[src/rtl/word_port_sequencer.sv]
// Purpose: host 8-bit window onto a 24-bit word port; stages bytes, commits whole words, reads coherent snapshots.
// Latency: commits and lane-0 data/direction reads take 2 cycles to hack, all other accesses take 1 cycle.
// Backpressure: hbusy is high while an access is in flight; strobes sampled while busy are dropped and flag err.
module word_port_sequencer (
  input  logic        clk,
  input  logic        clear,
  input  logic        hwr,
  input  logic        hrd,
  input  logic [2:0]  haddr,
  input  logic [7:0]  hdin,
  output logic [7:0]  hdout,
  output logic        hack,
  output logic        hbusy,
  output logic [23:0] port_ibus,
  output logic        port_loadport,
  output logic        port_loadddr,
  output logic        port_readddr,
  input  logic [23:0] port_obus,
  input  logic [23:0] pins_in
);

  typedef enum logic [2:0] {
    S_IDLE  = 3'd0,
    S_LD_D  = 3'd1,
    S_LD_R  = 3'd2,
    S_RB_R  = 3'd3,
    S_CAP_D = 3'd4,
    S_ACK   = 3'd5
  } state_t;

  state_t      r_state;
  state_t      w_next;

  logic [23:0] r_stage_d;
  logic [23:0] r_stage_r;
  logic [23:0] r_snap;
  logic        r_err;
  logic [3:0]  r_ccnt;
  logic [23:0] r_sync1;
  logic [23:0] r_pins_s;
  logic [7:0]  r_hdout;

  // Host request decode. haddr[2] picks the direction side, haddr[1:0] the lane;
  // lane 3 on either side is the status register.
  logic        w_any;
  logic        w_accept;
  logic        w_err_set;
  logic        w_is_dir;
  logic [1:0]  w_lane;
  logic        w_status;
  logic        w_acc_wr;
  logic        w_acc_rd;

  assign w_any     = hwr | hrd;
  assign w_accept  = (r_state == S_IDLE) && (hwr ^ hrd);
  assign w_err_set = w_any && !w_accept;
  assign w_is_dir  = haddr[2];
  assign w_lane    = haddr[1:0];
  assign w_status  = (w_lane == 2'd3);
  assign w_acc_wr  = w_accept && hwr;
  assign w_acc_rd  = w_accept && hrd;

  // State register; clear forces IDLE immediately, which drops any strobe mid-cycle.
  always_ff @(posedge clk or posedge clear) begin
    if (clear) begin
      r_state <= S_IDLE;
    end else begin
      r_state <= w_next;
    end
  end

  // Next-state decode: MS-lane writes commit through a load state, lane-0 reads
  // go through a capture state, everything else acknowledges directly.
  always_comb begin
    w_next = r_state;
    case (r_state)
      S_IDLE: begin
        if (w_acc_wr) begin
          if (w_lane == 2'd2) begin
            w_next = w_is_dir ? S_LD_R : S_LD_D;
          end else begin
            w_next = S_ACK;
          end
        end else if (w_acc_rd) begin
          if (w_lane == 2'd0) begin
            w_next = w_is_dir ? S_RB_R : S_CAP_D;
          end else begin
            w_next = S_ACK;
          end
        end
      end
      S_LD_D:  w_next = S_ACK;
      S_LD_R:  w_next = S_ACK;
      S_RB_R:  w_next = S_ACK;
      S_CAP_D: w_next = S_ACK;
      S_ACK:   w_next = S_IDLE;
      default: w_next = S_IDLE;
    endcase
  end

  // Byte staging for the data word; lanes persist across commits so an MS-only
  // rewrite recommits the previous low bytes.
  always_ff @(posedge clk or posedge clear) begin
    if (clear) begin
      r_stage_d <= 24'h000000;
    end else if (w_acc_wr && !w_is_dir) begin
      case (w_lane)
        2'd0:    r_stage_d[7:0]   <= hdin;
        2'd1:    r_stage_d[15:8]  <= hdin;
        2'd2:    r_stage_d[23:16] <= hdin;
        default: r_stage_d        <= r_stage_d;
      endcase
    end
  end

  // Byte staging for the direction word, independent of the data word.
  always_ff @(posedge clk or posedge clear) begin
    if (clear) begin
      r_stage_r <= 24'h000000;
    end else if (w_acc_wr && w_is_dir) begin
      case (w_lane)
        2'd0:    r_stage_r[7:0]   <= hdin;
        2'd1:    r_stage_r[15:8]  <= hdin;
        2'd2:    r_stage_r[23:16] <= hdin;
        default: r_stage_r        <= r_stage_r;
      endcase
    end
  end

  // Two-flop synchronizer for the asynchronous pin levels.
  always_ff @(posedge clk or posedge clear) begin
    if (clear) begin
      r_sync1  <= 24'h000000;
      r_pins_s <= 24'h000000;
    end else begin
      r_sync1  <= pins_in;
      r_pins_s <= r_sync1;
    end
  end

  // Snapshot capture: the whole word is taken at once on a lane-0 read so the
  // later lane 1/2 reads see the same instant.
  always_ff @(posedge clk or posedge clear) begin
    if (clear) begin
      r_snap <= 24'h000000;
    end else if (r_state == S_CAP_D) begin
      r_snap <= r_pins_s;
    end else if (r_state == S_RB_R) begin
      r_snap <= port_obus;
    end
  end

  // Read data register: loaded so that it is valid for the whole hack cycle and
  // then held until the next read completes.
  always_ff @(posedge clk or posedge clear) begin
    if (clear) begin
      r_hdout <= 8'h00;
    end else if (r_state == S_CAP_D) begin
      r_hdout <= r_pins_s[7:0];
    end else if (r_state == S_RB_R) begin
      r_hdout <= port_obus[7:0];
    end else if (w_acc_rd) begin
      case (w_lane)
        2'd1:    r_hdout <= r_snap[15:8];
        2'd2:    r_hdout <= r_snap[23:16];
        2'd3:    r_hdout <= {r_ccnt, 3'b000, r_err};
        default: r_hdout <= r_hdout;
      endcase
    end
  end

  // Commit counter advances as each load state ends; a reset mid-load does not count.
  always_ff @(posedge clk or posedge clear) begin
    if (clear) begin
      r_ccnt <= 4'd0;
    end else if ((r_state == S_LD_D) || (r_state == S_LD_R)) begin
      r_ccnt <= r_ccnt + 4'd1;
    end
  end

  // Sticky error: set by dropped or colliding strobes, cleared only by writing 1
  // to status bit 0. Setting and clearing cannot coincide since a clear needs an accepted access.
  always_ff @(posedge clk or posedge clear) begin
    if (clear) begin
      r_err <= 1'b0;
    end else if (w_err_set) begin
      r_err <= 1'b1;
    end else if (w_acc_wr && w_status && hdin[0]) begin
      r_err <= 1'b0;
    end
  end

  // Port-side outputs decoded purely from registered state; the bus is zero
  // except during a load so the port never sees a partially staged word.
  always_comb begin
    port_ibus = 24'h000000;
    case (r_state)
      S_LD_D:  port_ibus = r_stage_d;
      S_LD_R:  port_ibus = r_stage_r;
      default: port_ibus = 24'h000000;
    endcase
  end

  assign port_loadport = (r_state == S_LD_D);
  assign port_loadddr  = (r_state == S_LD_R);
  assign port_readddr  = (r_state == S_RB_R);
  assign hack          = (r_state == S_ACK);
  assign hbusy         = (r_state != S_IDLE);
  assign hdout         = r_hdout;

endmodule

[config.mk]
export PLATFORM = ihp-sg13g2
export DESIGN_NAME = word_port_sequencer
export DESIGN_NICKNAME = d
export VERILOG_FILES = /design/src/rtl/word_port_sequencer.sv
export SDC_FILE = /design/constraint.sdc
export NUM_CORES = 1
export LEC_CHECK = 0
export ABC_AREA = 1
export ABC_CLOCK_PERIOD_IN_PS = 4700
export BUFFER_PORTS_ARGS = -buffer_cell sg13g2_buf_2
export CAP_MARGIN = 20
export CORE_UTILIZATION = 59
export DETAILED_ROUTE_END_ITERATION = 10
export PLACE_DENSITY = 0.88
export SLEW_MARGIN = 20
export SYNTH_ARGS = -nofsm -noshare
export SYNTH_HDL_FRONTEND = slang
export SYNTH_SLANG_ARGS = --single-unit
export TNS_END_PERCENT = 30
[constraint.sdc]
create_clock -name clk -period 4.7 [get_ports clk]
set_clock_uncertainty 0.05 [all_clocks]
set_input_delay 0.47 -clock clk [delete_from_list [all_inputs] [get_ports clk]]
set_output_delay 0.47 -clock clk [all_outputs]
set_load 0.05 [all_outputs]
## Word-level counts from Yosys, hierarchy flattened

Cells that the tools add are included.

| storage, ports and cells | value |
|---|---|
| register bits after elaboration | 136 |
| input port bits | 63 |
| output and inout port bits | 37 |

| operators by class | value |
|---|---|
| $add $sub $neg | 1 |
| equal/unequal tests | 9 |
| mux-type cells | 16 |
| bitwise logic cells | 2 |
| reduce and logical (&&, ||, !) cells | 26 |

Operators by type and width:

| cell | count |
|---|---|
| $mux W24 | 2 |
| $pmux W24 S2 | 1 |
| $mux W8 | 3 |
| $pmux W8 S3 | 1 |
| $mux W3 | 5 |
| $reduce_and A2 Y1 | 7 |
| $logic_and A1 B1 Y1 | 8 |
| $eq A3 B2 Y1 const B | 2 |
| $eq A3 B3 Y1 const B | 2 |
| $pmux W3 S2 | 1 |
| $reduce_bool A3 Y1 | 2 |
| $reduce_bool A5 Y1 | 1 |
| $add A4 B1 Y4 const B | 1 |
| $eq A2 B2 Y1 const B | 2 |
| $reduce_bool A2 Y1 | 2 |
| $reduce_or A4 Y1 | 1 |
| $eq A3 B1 Y1 const B | 1 |
| $logic_not A3 Y1 | 1 |
| $ne A3 B3 Y1 const B | 1 |
| $eq A2 B1 Y1 const B | 1 |
| $logic_not A1 Y1 | 2 |
| $logic_not A2 Y1 | 1 |
| $mux W1 | 2 |
| $mux W2 | 1 |
| 3 further kinds | 3 |

## Depth between registers and ports, before layout

Gate-level depths: netlist of the first run.

| depth | value |
|---|---|
| depth in word-level cells | 7 |
| gate-level depth with buffers | 10 |
| gate-level depth less buffers | 10 |

## Least setup slack after synthesis of the first run

Ideal clock, no wire load.

| timing | value |
|---|---|
| path kind | register to output |
| start | reg r_state[1] |
| end | out port_ibus[0] |
| arrival | 1.096 ns |
| data required time | 4.180 ns |
| slack | 3.084 ns |
| stages on the path, launching flop included | 6 |
| cells stage by stage | dfrbpq_1 -> inv_1 -> nor2_2 -> nand2_1 -> buf_1 -> o21ai_1 |

| between the ends | value |
|---|---|
| cells in the longest elaborated chain, start to end | 2 |
| elaborated cells between the ends (all ways) | 3 |
| those cells by class | 2 x eq/ne; 1 x mux |

RTL lines:

| what | RTL line | text |
|---|---|---|
| start: declaration | 31 | `state_t r_state;` |
| start signal: assignment | 68 | `r_state <= w_next;` |
| $eq A3 B2 Y1 / $eq A3 B1 Y1 (equally long branches) | 197 | `case (r_state)` |
| $pmux W24 S2 (*) | 197 |  |
| end: declaration | 14 | `output logic [23:0] port_ibus,` |

Every way passes the cells marked *; elsewhere a longest branch is shown, timed or not.

## Final worst setup path of the first run

| timing | value |
|---|---|
| start | reg r_state[1] |
| end | out port_ibus[12] |

The elaborated chain is that of the path after synthesis.

==> results of run 1 <==
power by group:
part	internal, mW	total [mW]	switching (mW)
clock	0.504	0.812	0.307
combinational	0.245	0.752	0.508
sequential	1.93	2.05	0.125
synth_stat cells:
library cell / count / area, sq um
nor2_1: 10 / 72.6
inv_4: 1 / 10.9
a22oi_1: 28 / 304
buf_4: 8 / 116
buf_8: 3 / 70.8
nand2_1: 121 / 878
a21oi_1: 7 / 63.5
buf_1: 9 / 65.3
xnor2_1: 2 / 29.0
nand3_1: 16 / 145
inv_2: 4 / 29.0
o21ai_1: 94 / 853
nand2b_1: 4 / 36.3
nand2_2: 6 / 65.3
nor3_2: 3 / 49.0
dfrbpq_1: 128 / 6270
nor3_1: 3 / 27.2
nor2b_1: 1 / 9.07
nand4_1: 3 / 32.7
inv_1: 70 / 381
nor2_2: 3 / 32.7
xor2_1: 1 / 14.5
per-stage QoR:
step / instance area, sq um / worst slack [ns] / power [mW] / hold slack, ns / cells
after floorplan: 9560 / 1.78 / 2.56 / 0.134 / 525
after global placement: 10600 / 2.74 / 2.75 / 0.134 / 657
after detailed placement: 10600 / 2.61 / 2.79 / 0.135 / 657
after CTS: 11400 / 2.44 / 3.61 / 0.0664 / 706
after global routing: 11400 / 2.29 / 3.77 / 0.0466 / 706
final: 11400 / 2.44 / 3.61 / 0.0822 / 706
cell families (layout without fill, tap and decap cells):
group	count (synthesis)	count (layout)	synth area share (%)
AOI/OAI and AO/OA	129	129	12.8
xor gates and xnor gates	3	3	0.456
buffers and inverters	95	276	7.04
DFF	128	128	65.6
and+or+nand+nor	170	170	14.1
metal layers:
layer	share of wire, %	routed length [microns]	GRT usage, %
Metal2	50	9730	26.1
Metal3	44	8510	15.6
Metal4	5.5	1070	0.242
Metal5	0.078	15	0
flip-flops by register name, summed over array words and instances, names as in the netlist:
register,count
hdout,8
r_ccnt,4
r_err,1
r_pins_s,24
r_snap,16
r_stage_d,24
r_stage_r,24
r_state,3
r_sync1,24
worst max-delay path, delay by kind of cell, from the launching register on:
kind	cells	cell delay (ns)
AOI/OAI and AO/OA	1	0.18
and+or+nand+nor	2	0.27
buffers and inverters	4	0.61
DFF	1	0.25
cell type report:
| class | instances | share of cell area (%) |
|---|---|---|
| Clock buffer | 49 | 7.48 |
| Inverter | 75 | 3.68 |
| Sequential cell | 128 | 54.8 |
| Multi-Input combinational cell | 302 | 22.8 |
| Timing Repair Buffer | 152 | 11.2 |
worst max-delay path by stage:
stage,end,depth (start not counted)
after global routing,port_ibus[12],7
after global placement,hdout[3]$_DFFE_PP0P_,8
after floorplan,hdout[0]$_DFFE_PP0P_,1
final,port_ibus[12],7
after detailed placement,hdout[3]$_DFFE_PP0P_,8
after CTS,port_ibus[12],7
==> impl_results.md, run 1 <==
* Endpoint arrival time on the critical path at roughly 1.7 ns
* Wire per inst at 27.4 microns
* Number of global-route vias before repair at roughly 4500
* Most used cells in the layout excluding fill and tap cells: 128 x dfrbpq_1, 121 x nand2_1, 99 x buf_2
* Diode insertion count for antenna repair at 0
* GRT Resource Usage Total at 10.2%
* Io pins at 100
* Source of the critical timing path: r_state[1]$_DFFE_PP0P_
* Vias at 4505
* Iteration count of the initial detailed-routing pass at 4
* Number of cells upsized or downsized after cts at 0
* Port bufs at 99
* Initial detailed-routing violation count at 270
* FF/Latch Area at 6270 sq um
* Site row count at 33
* Setup Viol. Count Final at 0
* Vias per inst at 6.38
* Cells along the critical path: inv_1 -> nor2_2 -> nand2_1 -> buf_1 -> buf_1 -> o21ai_1 -> buf_2
* Total global routing overflow at 0
* Area of the multi-input gates at 2610 sq um
* Maximum number of pins on one net before global-route repair at 17
* Overall die area at 26300 sq um
* Die span in x at 162 microns
* Ratio of final minimum period to clock period at 48.1%
* Headroom to the max-slew limit at 87.9%
* Max-capacitance violation count at 0
* Failing checks: max-fanout violations
* Register bit total from synthesis at 128
* Hold buffer count at CTS at 0
* Biggest fanout along the worst timing path at 8
* Clock sink count at 128
* Worst setup path class: flop to output port
* Unrepaired setup endpoints after global routing: false
* TritonCTS clock tree: done
* Total standard cell area after synthesis at 9560 sq um
* Hold Path Class: input pin to flop
* Number of tap instances at 0
* Cts bufs inserted at slightly below 50
* Setup crit start kind: flop
* Final core utilization at 72.4%
* Cell leakage power at roughly 360 nW
* CP Capture Type: output port
* Clock transition time at the flip-flop clock pins of the worst setup and hold paths at around 0.04 ns
* Number of failing hold endpoints at the final stage at 0
* Height of the chip at between 150 and 200 microns
* Outcome: finished, violations left
* Max-fanout violation count at 1
* Fill cell count at 674
* Detailed Place HPWL at 14.1 mm
* Register-to-Register Path Depth at 7
* Number of antenna violations at the first check in global routing at 0
* First-pass GRT wire length at 30.4 mm
* CTS root buf: buf_4
* Proportion of layout cells with a drive suffix above 1 at between 20% and 30%
* Clock latency on the worst-skew pair at roughly 0.42 ns
* Commonest non-fill, non-tap cell in the layout: dfrbpq_1
* Final net count at 771
* Final Max Tran Viols at 0
* Syn_area_per_cell at 18.2 sq um
* Initial Util at 60.5%
* Worst reg-to-reg setup slack at around 3 ns
* Area inside the core boundary at about 16000 sq um
* Remaining number of nets flagged by the antenna check after routing at 0
* Crit Reg-Reg Endpoint: r_stage_r[12]$_DFFE_PP0P_
* Unique cell type count in the Yosys netlist at 22
* Hold_sp: pins_in[10]
* Achievable clock frequency at 0.443 GHz
* Setup TNS at 0 ns
* CTS HTree Levels at 5
* Total power divided by cell area at 316 nW/um^2
* Hold endpoint: r_sync1[10]$_DFF_PP0_
* Sequential fraction of the synthesis area at 65.6%
* Final min period at 2.26 ns
* Number of setup buffers added after CTS at 0
* RR Startpoint: r_state[1]$_DFFE_PP0P_
* Net count of the mapped netlist at 588
* Slowest stage cell on the critical path: dfrbpq_1
* Drc violations at 0
* Area added between synthesis and finish at 19.7%
* Cells after Synth at roughly 530
* Transition time at the pin with the least slew margin at 0.302 ns
* Cell mode on critical path: buf_1
* Wire length reported by the detailed router at 19.3 mm
* Number of buffers on the longest clock path at 3
* Synth warnings at 1
* Max incr delay on CP at roughly 0.25 ns
* Max rail drop VDD at about 7.3 mV
* Routability Congestion at 0.512
* Cell depth of the worst min-delay path at 1
* WP data required at 4.18 ns
(Power assumes the default switching activity.)
==> run 2: changes to the inputs <==
--- a/config.mk
+++ b/config.mk
@@ -6,12 +6,12 @@
 export NUM_CORES = 1
 export LEC_CHECK = 0
 export ABC_AREA = 1
-export ABC_CLOCK_PERIOD_IN_PS = 4700
+export ABC_CLOCK_PERIOD_IN_PS = 2300
 export BUFFER_PORTS_ARGS = -buffer_cell sg13g2_buf_2
 export CAP_MARGIN = 20
-export CORE_UTILIZATION = 59
+export CORE_UTILIZATION = 55
 export DETAILED_ROUTE_END_ITERATION = 10
-export PLACE_DENSITY = 0.88
+export PLACE_DENSITY = 0.82
 export SLEW_MARGIN = 20
 export SYNTH_ARGS = -nofsm -noshare
 export SYNTH_HDL_FRONTEND = slang
==> constraint.sdc (replaced) <==
create_clock -name clk -period 2.3 [get_ports clk]
set_clock_uncertainty 0.05 [all_clocks]
set_input_delay 0.23 -clock clk [delete_from_list [all_inputs] [get_ports clk]]
set_output_delay 0.23 -clock clk [all_outputs]
set_load 0.05 [all_outputs]
==> impl_results.md, run 2 (synthesis gave the netlist of run 1 again) <==
* Outcome: finished, violations left
* Failing checks: max-fanout violations
* Setup crit start kind: flop
* Total global routing overflow at 0 (unchanged)
* Port bufs at 99 (unchanged)
* Final min period at 2.00 ns
* Drc violations at 0 (unchanged)
* Vias at 4609 (+2.3%)
* Cell leakage power at 391 nW (+10%)
* Number of global-route vias before repair at 4686 (+5.1%)
* Hold Path Class: input pin to flop
* Cell Count, Final, Fillers Out at 746 (+5.7%)
* Fill cell count at 746 (+11%)
* CTS HTree Levels at 5 (unchanged)
* GRT Resource Usage Total at 10.1% (-0.089 points)
* Vias per inst at 6.18 (-3.2%)
* Final Max Tran Viols at 0 (unchanged)
* CP Capture Type: output port
* Ratio of final minimum period to clock period at 86.9%
* Register-to-Register Path Depth at 6 (-1)
* Unrepaired setup endpoints after global routing: false
* Clock transition time at the flip-flop clock pins of the worst setup and hold paths at 0.04 ns (about the same)
* Overall die area at 27800 sq um (+5.7%)
* Die span in x at 167 microns (+2.8%)
* Number of buffers on the longest clock path at 3 (unchanged)
* Crit Reg-Reg Endpoint: r_snap[12]$_DFFE_PP0P_
* WP data required at 2.02 ns (-2.16 ns)
* Height of the chip at 167 microns (+2.8%)
* Hold endpoint: r_snap[21]$_DFFE_PP0P_
* Initial Util at 56.5% (-3.9 points)
* Io pins at 100 (unchanged)
* Number of tap instances at 0 (unchanged)
* Hold_sp: port_obus[21]
* Endpoint arrival time on the critical path at 1.72 ns (-0.02 ns)
* Total power divided by cell area at 616 nW/um^2 (+95%)
* Clock latency on the worst-skew pair at 0.43 ns (about the same)
* RR Startpoint: r_state[2]$_DFFE_PP0P_
* Proportion of layout cells with a drive suffix above 1 at 22.3% (-1.1 points)
* Initial detailed-routing violation count at 282 (+4.4%)
* Area inside the core boundary at 16900 sq um (+6.9%)
* Number of antenna violations at the first check in global routing at 0 (unchanged)
* Cts bufs inserted at 49 (unchanged)
* Routability Congestion at 0.509 (-0.51%)
* Headroom to the max-slew limit at 86.4% (-1.5 points)
* Max-capacitance violation count at 0 (unchanged)
* Wire per inst at 27.3 microns (-0.31%)
* Number of failing hold endpoints at the final stage at 0 (unchanged)
* Setup Viol. Count Final at 0 (unchanged)
* Number of cells upsized or downsized after cts at 0 (unchanged)
* Placement Setup Slack at 0.784 ns (-1.83 ns)
* TritonCTS clock tree: done
* Biggest fanout along the worst timing path at 8 (unchanged)
* Detailed Place HPWL at 14.0 mm (-0.63%)
* Commonest non-fill, non-tap cell in the layout: dfrbpq_1
* Max rail drop VDD at 5.53 mV (-25%)
* Setup TNS at 0 ns (unchanged)
* Cells after DPL at 657 (unchanged)
* Transition time at the pin with the least slew margin at 0.341 ns (+0.0385 ns)
* Worst setup path class: flop to output port
* Wire length reported by the detailed router at 20.4 mm (+5.3%)
* Max-fanout violation count at 1 (unchanged)
* Area added between synthesis and finish at 26.6%
* Clock sink count at 128 (unchanged)
* Iteration count of the initial detailed-routing pass at 4 (unchanged)
* Final net count at 811 (+5.2%)
* Most used cells in the layout excluding fill and tap cells: 128 x dfrbpq_1, 121 x nand2_1, 99 x buf_2
* Maximum number of pins on one net before global-route repair at 17 (unchanged)
* Cell depth of the worst min-delay path at 3 (+2)
* Site row count at 34 (+3.0%)
* Remaining number of nets flagged by the antenna check after routing at 0 (unchanged)
* CTS root buf: buf_4
* Diode insertion count for antenna repair at 0 (unchanged)
* First-pass GRT wire length at 31.9 mm (+5.1%)
* Fin worst setup slack at 0.302 ns (-2.14 ns)
* Achievable clock frequency at about 0.50 GHz
* Worst reg-to-reg setup slack at 0.80 ns (-2.23 ns)
run 2: cell types whose count changed in the layout (fill, tap and decap cells not counted), sizes merged:
cell	delta
dlygate4sd3	+40
run 2: how the worst max path moves through the flow:
stage / depth (start not counted) / to / slack, ns / from
6_report: 7 / port_ibus[15] / 0.30 / r_state[1]$_DFFE_PP0P_
5_1_grt: 7 / port_ibus[14] / 0.18 / r_state[1]$_DFFE_PP0P_
4_1_cts: 7 / port_ibus[15] / 0.33 / r_state[1]$_DFFE_PP0P_
3_5_place_dp: 7 / port_ibus[15] / 0.78 / r_state[1]$_DFFE_PP0P_
3_3_place_gp: 7 / port_ibus[15] / 0.87 / r_state[1]$_DFFE_PP0P_
2_1_floorplan: 1 / hdout[0]$_DFFE_PP0P_ / 0.69 / clear
run 2: timing repair:
action                                 CTS  global route
setup buffers                            0             0
endpoints found under the hold margin   39             0
hold buffers                            40             0
run 2: area by class of cell:
type / instances / area [sq um] / share of cell area [%]
inverters: 75 / 423 / 3.49
repair buffers: 192 / 1940 / 16.0
multi-input cells: 302 / 2610 / 21.6
clock buffers: 49 / 856 / 7.08
flip-flops and latches: 128 / 6270 / 51.8
run 2: worst max-delay path, stage by stage (launching register included):
cell	delay, ns
dfrbpq_1	0.27
inv_1	0.07
nor2_2	0.07
nand2_1	0.18
buf_1	0.21
buf_1	0.19
o21ai_1	0.14
buf_2	0.18
run 2: routing by layer:
metal   global-route usage, %  wire [microns]  vias up
Metal5                      0               0        -
Metal2                   25.7           10600     2141
Metal1                      -               -     2254
Metal4                  0.703            1060        0
Metal3                   15.3            8700      214
run 2: power breakdown:
group | switching [mW] | internal (mW)
logic | 1.06 | 0.542
clock network | 0.631 | 1.03
registers | 0.255 | 3.93
total | 1.95 | 5.51
run 2: per-stage QoR:
| step | hold WS (ns) | util [%] | area (sq um) | power [mW] |
|---|---|---|---|---|
| finish | 0.0168 | 71.6 | 12100 | 7.45 |
| global route | 0.00922 | 71.6 | 12100 | 7.78 |
| CTS | 0.00201 | 71.6 | 12100 | 7.41 |
| detailed placement | 0.134 | 62.6 | 10600 | 5.71 |
| global placement | 0.134 | 62.6 | 10600 | 5.64 |
| floorplan | 0.134 | - | 9560 | 5.22 |
==> run 3: changes to the inputs <==
--- a/config.mk
+++ b/config.mk
@@ -11,9 +11,8 @@
 export CAP_MARGIN = 20
 export CORE_UTILIZATION = 55
 export DETAILED_ROUTE_END_ITERATION = 10
-export PLACE_DENSITY = 0.82
+export PLACE_DENSITY_LB_ADDON = 0.3
 export SLEW_MARGIN = 20
 export SYNTH_ARGS = -nofsm -noshare
 export SYNTH_HDL_FRONTEND = slang
 export SYNTH_SLANG_ARGS = --single-unit
-export TNS_END_PERCENT = 30
==> impl_results.md, run 3 (synthesis gave the netlist of run 1 again) <==
* Max rail drop VDD at 7.06 mV (+28%)
* GRT Resource Usage Total at 9.56% (-0.52 points)
* Vias at 4412 (-4.3%)
* CTS root buf: buf_4
* Transition time at the pin with the least slew margin at 0.285 ns (-0.0556 ns)
* Area inside the core boundary at 16900 sq um (unchanged)
* Site row count at 34 (unchanged)
* Achievable clock frequency at 0.533 GHz (+6.5%)
* Cell Count, Final, Fillers Out at 752 (+0.80%)
* Cells after DPL at 660 (+0.46%)
* Hold Path Class: input pin to flop
* Final Max Tran Viols at 0 (unchanged)
* Number of buffers on the longest clock path at 3 (unchanged)
* Initial detailed-routing violation count at 231 (-18%)
* Endpoint arrival time on the critical path at 1.60 ns (-0.12 ns)
* Outcome: finished, violations left
* Most used cells in the layout excluding fill and tap cells: 128 x dfrbpq_1, 121 x nand2_1, 103 x buf_2
* CP Capture Type: output port
* Biggest fanout along the worst timing path at 8 (unchanged)
* Cts bufs inserted at 49 (unchanged)
* Slowest stage cell on the critical path: dfrbpq_1
* Max-capacitance violation count at 0 (unchanged)
* Number of tap instances at 0 (unchanged)
* Number of failing hold endpoints at the final stage at 0 (unchanged)
* Final Power at 7.43 mW (-0.26%)
* Headroom to the max-slew limit at 88.6% (+2.2 points)
* Height of the chip at 167 microns (unchanged)
* Die span in x at 167 microns (unchanged)
* Placed cell area at 10600 sq um (+0.27%)
* Number of cells upsized or downsized after cts at 0 (unchanged)
* Unrepaired setup endpoints after global routing: false
* Failing checks: max-fanout violations
* WP data required at 2.02 ns (about the same)
* Max-fanout violation count at 1 (unchanged)
* Port bufs at 99 (unchanged)
* First-pass GRT wire length at 30.6 mm (-4.2%)
* Maximum number of pins on one net before global-route repair at 17 (unchanged)
* Final min period at 1.88 ns (-0.122 ns)
* CTS HTree Levels at 5 (unchanged)
* Clock latency on the worst-skew pair at 0.42 ns (about the same)
* Diode insertion count for antenna repair at 0 (unchanged)
* Clock sink count at 128 (unchanged)
* Ratio of final minimum period to clock period at 81.6% (-5.3 points)
* Area added between synthesis and finish at 27.4%
* Iteration count of the initial detailed-routing pass at 4 (unchanged)
* Total power divided by cell area at 611 nW/um^2 (-0.90%)
* Proportion of layout cells with a drive suffix above 1 at 22.6% (+0.35 points)
* Worst setup path class: flop to output port
* Cell mode on critical path: buf_1
* Wire length reported by the detailed router at 19.5 mm (-4.1%)
* Setup Viol. Count Final at 0 (unchanged)
* Setup TNS at 0 ns (unchanged)
* Final net count at 817 (+0.74%)
* Number of antenna violations at the first check in global routing at 0 (unchanged)
* Drc violations at 0 (unchanged)
* Clock transition time at the flip-flop clock pins of the worst setup and hold paths at 0.04 ns (about the same)
* Cell leakage power at 392 nW (about the same)
* Final-layout worst hold slack at 0.0473 ns (+0.0305 ns)
* Number of global-route vias before repair at 4504 (-3.9%)
* Io pins at 100 (unchanged)
* Max incr delay on CP at 0.24 ns (-0.03 ns)
* Cells along the critical path: inv_1 -> nor3_2 -> buf_1 -> buf_1 -> nand2_1 -> o21ai_1 -> buf_2
* Wire per inst at 26.0 microns (-4.8%)
* Overall die area at 27800 sq um (unchanged)
* Detailed Place HPWL at 13.6 mm (-2.5%)
* Total global routing overflow at 0 (unchanged)
* Vias per inst at 5.87 (-5.0%)
* Initial Util at 56.5% (unchanged)
* Routability Congestion at 0.537 (+5.4%)
* Remaining number of nets flagged by the antenna check after routing at 0 (unchanged)
* Commonest non-fill, non-tap cell in the layout: dfrbpq_1
* TritonCTS clock tree: done
* Final cell area excluding filler cells at 12200 sq um (+0.64%)
* Setup crit start kind: flop
## run 3: cell count changes in the layout (fill, tap and decap cells not counted)
cell,change
dlygate4sd3_1,+3
buf_1,-1
buf_2,+4
## run 3: stage by stage
| step | setup WS, ns | util, % |
|---|---|---|
| after floorplan | 0.691 | - |
| after global placement | 0.891 | 62.8 |
| after detailed placement | 0.832 | 62.8 |
| after CTS | 0.417 | 71.7 |
| after global routing | 0.258 | 72.0 |
| final | 0.424 | 72.0 |
## run 3: per-layer routing
metal / GRT usage [%] / part of all wire [%] / vias to the layer above / wire length (microns)
Metal5: 0 / 0 / - / 0
Metal4: 0.180 / 3.2 / 0 / 633
Metal3: 14.2 / 42 / 106 / 8260
Metal2: 25.2 / 54 / 2041 / 10600
Metal1: - / - / 2265 / -
## run 3: critical path, delay by kind of cell (launching register included)
kind	cells	cell delay [ns]
buf+inv	4	0.59
simple gates	2	0.31
flops	1	0.24
compound gates	1	0.05
## run 3: timing repair
action                                 in CTS  in global routing
endpoints found under the hold margin      39                  5
hold buffers                               40                  3
setup buffers                               0                  0
## run 3: power by group
group	switching, mW	total, mW	internal (mW)
Sequential	0.241	4.17	3.93
Combinational	1.04	1.60	0.553
Clock	0.632	1.66	1.03
Total	1.92	7.43	5.52
## run 3: cell type report
class	instances	area (sq um)
clock buffer	49	856
fill	729	4730
inverter	75	423
multi-input combinational	302	2610
sequential	128	6270
timing repair buffer	198	2010
## run 3: path summary, 6_finish.rpt
path,slack [ns],startpoint,depth (start not counted),end
max in group asynchronous,1.13,clear,6,r_pins_s[5]$_DFF_PP0_
hold reg to reg,0.14,r_sync1[19]$_DFF_PP0_,0,r_pins_s[19]$_DFF_PP0_
setup / recovery,0.42,r_state[0]$_DFFE_PP0P_,7,port_ibus[12]
min in group asynchronous,0.40,clear,3,r_stage_r[5]$_DFFE_PP0P_
setup reg to reg,0.75,r_state[1]$_DFFE_PP0P_,10,r_snap[11]$_DFFE_PP0P_
hold / removal,0.05,port_obus[3],5,hdout[3]$_DFFE_PP0P_
